==> config.mk <==
export PLATFORM = asap7
export DESIGN_NAME = ddr3_local_burst_master
export DESIGN_NICKNAME = d
export VERILOG_FILES = /design/src/rtl/ddr3_local_burst_master.sv
export SDC_FILE = /design/constraint.sdc
export NUM_CORES = 1
export LEC_CHECK = 0
export CAP_MARGIN = 0
export CORE_AREA = 0.5 0.5 20.7 20.9
export CORNER = WC
export CTS_CLUSTER_DIAMETER = 25
export DETAILED_ROUTE_END_ITERATION = 8
export DIE_AREA = 0 0 21.2 21.4
export DONT_BUFFER_PORTS = 1
export SKIP_CTS_REPAIR_TIMING = 1
export SKIP_LAST_GASP = 1
export SYNTH_ARGS = -nofsm -noshare
export SYNTH_HDL_FRONTEND = slang
export SYNTH_SLANG_ARGS = --single-unit
==> constraint.sdc <==
# times in ps, capacitances in fF
create_clock -name phy_clk -period 1320 [get_ports phy_clk]
set_input_delay 66 -clock phy_clk [delete_from_list [all_inputs] [get_ports phy_clk]]
set_output_delay 66 -clock phy_clk [all_outputs]
set_load 1 [all_outputs]
==> src/rtl/ddr3_local_burst_master.sv <==
// rtl/ddr3_local_burst_master.sv - client command to DDR3 local-interface burst master
module ddr3_local_burst_master #(
  parameter int ADDR_W       = 25,
  parameter int SIZE_W       = 7,
  parameter int DATA_W       = 128,
  parameter int BE_W         = 16,
  parameter int MAX_RD_BEATS = 64
) (
  input  logic              phy_clk,
  input  logic              reset_phy_clk_n,
  input  logic              cmd_valid,
  output logic              cmd_ready,
  input  logic              cmd_write,
  input  logic [ADDR_W-1:0] cmd_addr,
  input  logic [SIZE_W-1:0] cmd_len,
  input  logic              wr_valid,
  output logic              wr_ready,
  input  logic [DATA_W-1:0] wr_data,
  input  logic [BE_W-1:0]   wr_be,
  output logic              rd_valid,
  output logic [DATA_W-1:0] rd_data,
  output logic              idle,
  output logic              rd_overflow,
  input  logic              local_init_done,
  input  logic              local_ready,
  output logic [ADDR_W-1:0] local_address,
  output logic [SIZE_W-1:0] local_size,
  output logic              local_burstbegin,
  output logic              local_read_req,
  output logic              local_write_req,
  output logic [DATA_W-1:0] local_wdata,
  output logic [BE_W-1:0]   local_be,
  input  logic              local_rdata_valid,
  input  logic [DATA_W-1:0] local_rdata
);

  localparam int CNT_W = $clog2(MAX_RD_BEATS) + 1;
  // Wide enough that rd_out + len never wraps before the limit compare.
  localparam int SUM_W = ((CNT_W > SIZE_W) ? CNT_W : SIZE_W) + 1;

  typedef enum logic [1:0] {
    S_IDLE     = 2'd0,
    S_WR_BURST = 2'd1,
    S_RD_REQ   = 2'd2
  } state_e;

  state_e              state_q, state_d;
  logic [ADDR_W-1:0]   addr_q, addr_d;
  logic [SIZE_W-1:0]   size_q, size_d;
  logic [SIZE_W-1:0]   beat_q, beat_d;
  logic                first_q, first_d;
  logic [CNT_W-1:0]    rd_out_q, rd_out_d;
  logic                overflow_q, overflow_d;
  logic                rd_valid_q;
  logic [DATA_W-1:0]   rd_data_q;

  logic [SIZE_W-1:0]   len_eff;
  logic [SUM_W-1:0]    rd_sum;
  logic                rd_fits;
  logic                rd_issue;
  logic                rd_dec;

  // A zero-length command is a single beat.
  assign len_eff = (cmd_len == '0) ? SIZE_W'(1) : cmd_len;
  assign rd_sum  = SUM_W'(rd_out_q) + SUM_W'(len_eff);
  assign rd_fits = (rd_sum <= SUM_W'(MAX_RD_BEATS));

  assign local_wdata   = wr_data;
  assign local_be      = wr_be;
  assign local_address = addr_q;
  assign local_size    = size_q;
  assign rd_valid      = rd_valid_q;
  assign rd_data       = rd_data_q;
  assign rd_overflow   = overflow_q;
  assign idle          = (state_q == S_IDLE) && (rd_out_q == '0);

  // Next-state and local-interface request decode.
  always_comb begin
    state_d          = state_q;
    addr_d           = addr_q;
    size_d           = size_q;
    beat_d           = beat_q;
    first_d          = first_q;
    cmd_ready        = 1'b0;
    wr_ready         = 1'b0;
    local_write_req  = 1'b0;
    local_read_req   = 1'b0;
    local_burstbegin = 1'b0;
    rd_issue         = 1'b0;
    case (state_q)
      S_IDLE: begin
        cmd_ready = local_init_done && (cmd_write || rd_fits);
        if (cmd_valid && local_init_done && (cmd_write || rd_fits)) begin
          addr_d  = cmd_addr;
          size_d  = len_eff;
          beat_d  = len_eff;
          first_d = 1'b1;
          state_d = cmd_write ? S_WR_BURST : S_RD_REQ;
        end
      end
      S_WR_BURST: begin
        local_write_req  = wr_valid;
        wr_ready         = local_ready;
        local_burstbegin = wr_valid && first_q;
        if (wr_valid && local_ready) begin
          beat_d  = beat_q - SIZE_W'(1);
          first_d = 1'b0;
          if (beat_q == SIZE_W'(1)) state_d = S_IDLE;
        end
      end
      S_RD_REQ: begin
        local_read_req   = 1'b1;
        local_burstbegin = 1'b1;
        if (local_ready) begin
          rd_issue = 1'b1;
          state_d  = S_IDLE;
        end
      end
      default: state_d = S_IDLE;
    endcase
  end

  // Outstanding read beats; a return with nothing outstanding is flagged, not counted.
  always_comb begin
    rd_dec     = local_rdata_valid && (rd_out_q != '0);
    overflow_d = overflow_q || (local_rdata_valid && (rd_out_q == '0));
    rd_out_d   = rd_out_q + (rd_issue ? CNT_W'(size_q) : '0) - (rd_dec ? CNT_W'(1) : '0);
  end

  // Control state registers.
  always_ff @(posedge phy_clk or negedge reset_phy_clk_n) begin
    if (!reset_phy_clk_n) begin
      state_q    <= S_IDLE;
      addr_q     <= '0;
      size_q     <= '0;
      beat_q     <= '0;
      first_q    <= 1'b0;
      rd_out_q   <= '0;
      overflow_q <= 1'b0;
    end else begin
      state_q    <= state_d;
      addr_q     <= addr_d;
      size_q     <= size_d;
      beat_q     <= beat_d;
      first_q    <= first_d;
      rd_out_q   <= rd_out_d;
      overflow_q <= overflow_d;
    end
  end

  // Read return path: one-cycle registered copy of the controller's read data.
  always_ff @(posedge phy_clk or negedge reset_phy_clk_n) begin
    if (!reset_phy_clk_n) begin
      rd_valid_q <= 1'b0;
      rd_data_q  <= '0;
    end else begin
      rd_valid_q <= local_rdata_valid;
      rd_data_q  <= local_rdata;
    end
  end

endmodule

==> impl_results.md, run 1 <==
* Status: finished with violations
* Failing checks: hold timing, slew limit
* Peak supply drop at 0.0008108 V
* CTS Buf Count at 17
* Vias/cell at 6.200
* Crit path time final at 753.8 ps
* Nets at 1290
* I/O pin total at 624
* DRC at 0
* Fin. Hold Viols at 166
* # H-tree levels at 4
* Area occupied by multi-input gates at 23.84 um2
* DP Wirelength at 1833 um
* Setup violators final at 0
* Final period util at 0.5711
* Drt wl/cell at 2.211 um
* FP Rows at 75
* HP Class: in -> reg
* Largest net degree at the start of global routing at 180
* Synth cell types at 39
* Tightest Pin Transition at 867.7 ps
* Crit end category: flop
* Crit Path Class: reg -> reg
* Startpoint types: flop
* Max Clk Rate at 1327 MHz
* Sequential share of the synthesized area at 0.6037
* DR vias at 7049
* Clock Skews at 9.296 ps
* Worst-path clk slew at 29 ps
* Synth Area per Inst at 0.1503 um2
* Vias in the first global route at 5621
* Root Buffer: BUFx4
* Data required, critical path at 1416 ps
* Final setup TNS at 0 ps
* Total gr overflow at 0
* First-pass GRT wire length at 3377 um
* TritonCTS Sinks at 179
* Maximum net fanout on the critical path at 37
* Initial DRC count at 157
* Horiz. Die Dim at 21.20 um
* Die Span Y at 21.40 um
* Fin. max-slew vios at 146
* Post-Syn Area at 112.4 um2
* # diodes at 0
* Core area at 407.9 um2
* Mapped Cells at 748
* RSZ-0062 raised after global routing: false
* CTS tree: built
* Input/output buffers at 0
* Fillers at 1731
* Storage element area at 67.86 um2
* Pwr dens at 2896 mW/mm2
* Clk buf depth at 2
* Total Wirelength at 2514 um
* GRT Overall Usage at 0.06194
* First drt pass iteration count at 3
* Initial Util at 0.2756
* Gpl congestion at 0.5532
* WHS at -70.86 ps
* Ys Warns at 1
* Crit path DAT at 849 ps
* Share of post-route cells with drive strength above 1 at 0.3151
* Slew HR at -1.711
* Worst-Skew Late Latency at 130 ps
* Flops & latches, synth at 179
* Max_cap viols at 0
* Die ar. at 453.7 um2
* Layout area overhead at 17.34%
* Total chip power at 0.3819 mW
* Antenna violation net count after detailed routing at 0
* Leakage power at 1061 nW
-- cell families after synthesis --
kind of cell             Yosys count  share of synthesized area
buffers and inverters            352                     0.1838
flip-flops                       179                     0.6037
AND/OR/NAND/NOR                  110                    0.09184
AO/OA/AOI/OAI                     82                    0.08484
XOR/XNOR                          18                    0.02581
adder cells (fa/ha/maj)            6                   0.009599
other                              1                  0.0003892
-- path summary, 6_finish.rpt --
path | end | depth (start not counted) | slack, ps | from
max | local_address[17]$_DFFE_PN0P_ | 9 | 566 | rd_out_q[2]$_DFF_PN0_
min | rd_data[121]$_DFF_PN0_ | 1 | -71 | local_rdata[121]
max reg2reg | local_address[17]$_DFFE_PN0P_ | 9 | 566 | rd_out_q[2]$_DFF_PN0_
min reg2reg | first_q$_DFFE_PN0P_ | 2 | 105 | first_q$_DFFE_PN0P_
max in group asynchronous | rd_data[76]$_DFF_PN0_ | 3 | 1017 | reset_phy_clk_n
min in group asynchronous | local_address[23]$_DFFE_PN0P_ | 3 | -5 | reset_phy_clk_n
-- registers in the layout, indices dropped and copies added (netlist names) --
name,cells
rd_out_q,7
rd_data,128
state_q,2
rd_valid,1
beat_q,7
rd_overflow,1
first_q,1
local_size,7
local_address,25
-- layout by cell type (no fill, tap or decap), types with 7 or more instances in the layout --
master / Yosys / layout
TIEHIx1: 1 / 179
BUFx2: 152 / 193
BUFx10: 0 / 17
NOR2x1: 9 / 9
OA21x2: 11 / 11
AO21x1: 17 / 17
XNOR2x2: 13 / 13
AO21x2: 27 / 27
AND3x1: 44 / 44
INVx1: 189 / 189
AND2x2: 14 / 14
DFFASRHQNx1: 179 / 179
OR3x1: 10 / 10
AND4x1: 11 / 11
OAI21x1: 7 / 7
-- layer usage --
| layer | vias up | GRT usage | wire length (um) |
|---|---|---|---|
| M1 | 2366 | - | - |
| M2 | 3596 | 0.1056 | 727 |
| M3 | 666 | 0.09774 | 1052 |
| M4 | 313 | 0.05717 | 445 |
| M5 | 104 | 0.04458 | 233 |
| M6 | 4 | 0.01549 | 53 |
| M7 | - | 0 | 0 |
-- per-stage QoR --
stage / hold slack, ps / util / worst slack, ps / instances / instance area [um2]
global route: -86.97 / 0.3234 / 541.9 / 1137 / 131.9
floorplan: 37.75 / - / 633.0 / 926 / 120.2
CTS: -108.1 / 0.2890 / 571.5 / 946 / 117.9
finish: -70.86 / 0.3234 / 566.2 / 1137 / 131.9
global placement: 41.28 / 0.2752 / 590.6 / 914 / 112.2
detailed placement: 41.78 / 0.2752 / 577.2 / 914 / 112.2
-- power breakdown --
part,leakage [nW],switching [mW],total [mW],internal [mW]
combinational,522,0.0596,0.130,0.0703
sequential,441,0.0148,0.151,0.136
clock,97.7,0.0488,0.101,0.0516
-- layout make-up --
cell class | count | area share
Sequential cell | 179 | 0.5145
Multi-Input combinational cell | 216 | 0.1807
Clock inverter | 11 | 0.01315
Inverter | 189 | 0.06268
Clock buffer | 21 | 0.02952
Tap cell | 150 | 0.03316
Tie cell | 179 | 0.05936
Timing Repair Buffer | 192 | 0.1069
-- Yosys cell counts --
library cell,count,area share
AND2x2,14,0.011
AND3x1,44,0.034
AND4x1,11,0.010
AND5x1,1,0.0010
AO21x1,17,0.013
AO21x2,27,0.025
AO221x1,2,0.0026
AO222x2,1,0.0016
AO31x2,2,0.0042
AO32x1,3,0.0031
AOI211x1,3,0.0047
AOI21x1,2,0.0021
AOI221x1,3,0.0054
AOI22x1,1,0.0013
BUFx2,152,0.099
BUFx3,4,0.0031
BUFx4f,2,0.0021
BUFx6f,5,0.0065
DFFASRHQNx1,179,0.60
FAx1,4,0.0073
INVx1,189,0.074
MAJx2,2,0.0023
NAND2x1,6,0.0047
NAND2x2,1,0.0013
NAND3x2,1,0.0026
NOR2x1,9,0.0070
NOR2x2,2,0.0026
NOR3x1,1,0.0014
OA211x2,1,0.0010
OA21x2,11,0.010
OA31x2,2,0.0039
OAI21x1,7,0.0073
OR2x2,6,0.0047
OR3x1,10,0.0078
OR4x1,4,0.0036
TIEHIx1,1,0.00039
XNOR2x1,1,0.0016
XNOR2x2,13,0.019
XOR2x2,4,0.0057
-- critical path, stage by stage (launching register included) --
cell and delay [ps]:
DFFASRHQNx1 137, XNOR2x1 60, AND2x2 46, OA31x2 54, AO21x1 48, NOR3x1 33, NOR2x2 82, NAND2x2 144
AO21x2 68, BUFx2 27
(Power assumes the default switching activity.)
==> inputs of run 2 (changes only) <==
==> constraint.sdc (replaced) <==
# times in ps, capacitances in fF
create_clock -name phy_clk -period 670 [get_ports phy_clk]
set_input_delay 33.5 -clock phy_clk [delete_from_list [all_inputs] [get_ports phy_clk]]
set_output_delay 33.5 -clock phy_clk [all_outputs]
set_load 1 [all_outputs]
==> impl_results.md, run 2 (same netlist as run 1, synthesis figures left out) <==
* Status: finished with violations (unchanged)
* Failing checks: hold timing, slew limit, setup timing (was hold timing, slew limit)
* DR vias at 7292 (was 7049)
* Crit end category: primary output (was flop)
* Total gr overflow at 0 (unchanged)
* Vias in the first global route at 5817 (was 5621)
* Die Span Y at 21.40 um (unchanged)
* Final period util at 1.005
* Final instance area at 134.9 um2 (was 131.9 um2)
* Largest net degree at the start of global routing at 180 (unchanged)
* Worst-path clk slew at 31 ps (was 29 ps)
* DP Wirelength at 1882 um (was 1833 um)
* Worst path most repeated cell: AO21x1
* Worst-Skew Late Latency at 132 ps (was 130 ps)
* Final setup TNS at -3.151 ps (was 0 ps)
* Clock Skews at 9.655 ps (was 9.296 ps)
* Peak supply drop at 0.001766 V (was 0.0008108 V)
* Layout area overhead at 20.05% (was 17.34%)
* Slew HR at -0.5038 (was -1.711)
* Fin. max-slew vios at 93 (was 146)
* Core area at 407.9 um2 (unchanged)
* Maximum net fanout on the critical path at 4 (was 37)
* Max_cap viols at 0 (unchanged)
* FP Rows at 75 (unchanged)
* WHS at -101.6 ps (was -70.86 ps)
* Die ar. at 453.7 um2 (unchanged)
* Initial DRC count at 163 (was 157)
* CP Cell Sequence: BUFx3 -> XNOR2x2 -> AND2x4 -> OA31x2 -> OR3x1 -> AOI211x1 -> AO21x1 -> AO21x1 -> AND4x2 (was XNOR2x1 -> AND2x2 -> OA31x2 -> AO21x1 -> NOR3x1 -> NOR2x2 -> NAND2x2 -> AO21x2 -> BUFx2)
* Crit path DAT at 640 ps (was 849 ps)
* HP Class: in -> reg (unchanged)
* Most frequent cells in the layout: 209 x BUFx2, 188 x INVx1, 179 x DFFASRHQNx1, 179 x TIEHIx1, 44 x AND3x1 (was 193 x BUFx2, 189 x INVx1, 179 x DFFASRHQNx1, 179 x TIEHIx1, 44 x AND3x1)
* Commonest non-fill, non-tap cell in the layout: BUFx2 (unchanged)
* Dpl cell area at 113.6 um2 (was 112.2 um2)
* CTS Buf Count at 17 (unchanged)
* DRC at 0 (unchanged)
* First drt pass iteration count at 2 (was 3)
* Fillers at 1747 (was 1731)
* M4 WL at 447 um (was 445 um)
* Clk buf depth at 2 (unchanged)
* Vias/cell at 6.292 (was 6.200)
* Tightest Pin Transition at 481.2 ps (was 867.7 ps)
* CTS tree: built (unchanged)
* Fin. Hold Viols at 160 (was 166)
* Crit path time final at 673.2 ps
* # diodes at 0 (unchanged)
* Worst path max stage delay at 106 ps (was 144 ps)
* Crit Path Class: reg -> out (was reg -> reg)
* Data required, critical path at 637 ps (was 1416 ps)
* M3 wire length at 1131 um (was 1052 um)
* Leakage power at 1103 nW (was 1061 nW)
* Root Buffer: BUFx4 (unchanged)
* Max Clk Rate at 1486 MHz
* RSZ-0062 raised after global routing: true (was false)
* Pre-CTS setup slack at 37.12 ps (was 577.2 ps)
* Input/output buffers at 0 (unchanged)
* Drt wl/cell at 2.261 um (was 2.211 um)
* Nets at 1312 (was 1290)
* # H-tree levels at 4 (unchanged)
* Initial Util at 0.2756 (unchanged)
* Total Wirelength at 2620 um (was 2514 um)
* Startpoint types: flop (unchanged)
* Share of post-route cells with drive strength above 1 at 0.3320 (was 0.3151)
* Placed insts at 930 (was 914)
* First-pass GRT wire length at 3473 um (was 3377 um)
* GRT Overall Usage at 0.06337 (was 0.06194)
* Worst path slowest cell: DFFASRHQNx1 (was NAND2x2)
* Setup violators final at 1 (was 0)
* Final worst setup slack at -3.151 ps (was 566.2 ps)
* DRT M2 WL at 780 um (was 727 um)
* Non-filler cells, final at 1159 (was 1137)
* Gpl congestion at 0.5474 (was 0.5532)
* Antenna violation net count after detailed routing at 0 (unchanged)
* Horiz. Die Dim at 21.20 um (unchanged)
* Pwr dens at 5576 mW/mm2 (was 2896 mW/mm2)
* TritonCTS Sinks at 179 (unchanged)
* Max reg flops at 128 (unchanged)
* I/O pin total at 624 (unchanged)
-- run 2: changes by cell type in the layout (fill, tap and decap cells not counted), moves of 2 or more --
cell	change
BUFx3	+3
BUFx6f	+2
CKINVDCx6p67	+3
BUFx2	+16
-- run 2: routing by layer --
| metal | up-vias | GRT usage |
|---|---|---|
| M7 | - | 0 |
| M6 | 4 | 0.01577 |
| M5 | 100 | 0.04057 |
| M4 | 315 | 0.05675 |
| M3 | 733 | 0.1025 |
| M2 | 3730 | 0.1113 |
| M1 | 2410 | - |
-- run 2: path summary, 6_finish.rpt --
kind / cells past startpoint / start / endpoint / slack [ps]
min in group asynchronous: 5 / reset_phy_clk_n / rd_data[119]$_DFF_PN0_ / 9
hold reg to reg: 3 / local_address[24]$_DFFE_PN0P_ / local_address[24]$_DFFE_PN0P_ / 129
setup / recovery: 9 / rd_out_q[3]$_DFF_PN0_ / cmd_ready / -3
setup reg to reg: 14 / rd_out_q[2]$_DFF_PN0_ / rd_out_q[5]$_DFF_PN0_ / 18
hold / removal: 1 / local_rdata[101] / rd_data[101]$_DFF_PN0_ / -102
max in group asynchronous: 5 / reset_phy_clk_n / rd_overflow$_DFF_PN0_ / 491
-- run 2: area by class of cell --
class	instances	area, um2	area share
clock inverters	12	2.974	0.02204
well taps	150	4.374	0.03241
clock buffers	20	3.718	0.02755
tie cells	179	7.829	0.05802
repair buffers	214	15.99	0.1185
inverters	189	8.281	0.06137
multi-input cells	216	23.91	0.1772
flip-flops and latches	179	67.86	0.5029
-- run 2: metrics by stage --
| step | hold slack (ps) | power, mW | utilization |
|---|---|---|---|
| floorplan | 5.252 | 0.5132 | - |
| CTS | -137.2 | 0.7276 | 0.2948 |
| detailed placement | 9.480 | 0.5265 | 0.2784 |
| finish | -101.6 | 0.7524 | 0.3308 |
| global placement | 8.807 | 0.5238 | 0.2784 |
| global route | -116.0 | 0.7818 | 0.3308 |
-- run 2: critical path: cells and delay by family (launching register included) --
kind | cells | cell delay, ps
AOI/OAI and AO/OA | 4 | 173
and+or+nand+nor | 3 | 134
DFF | 1 | 106
xor gates and xnor gates | 1 | 54
buffers and inverters | 1 | 41
-- run 2: report_power, final --
| group | switching (mW) | internal [mW] | total, mW |
|---|---|---|---|
| Combinational | 0.125 | 0.136 | 0.262 |
| Clock | 0.100 | 0.0998 | 0.200 |
| Sequential | 0.0227 | 0.267 | 0.290 |
| Total | 0.248 | 0.503 | 0.752 |
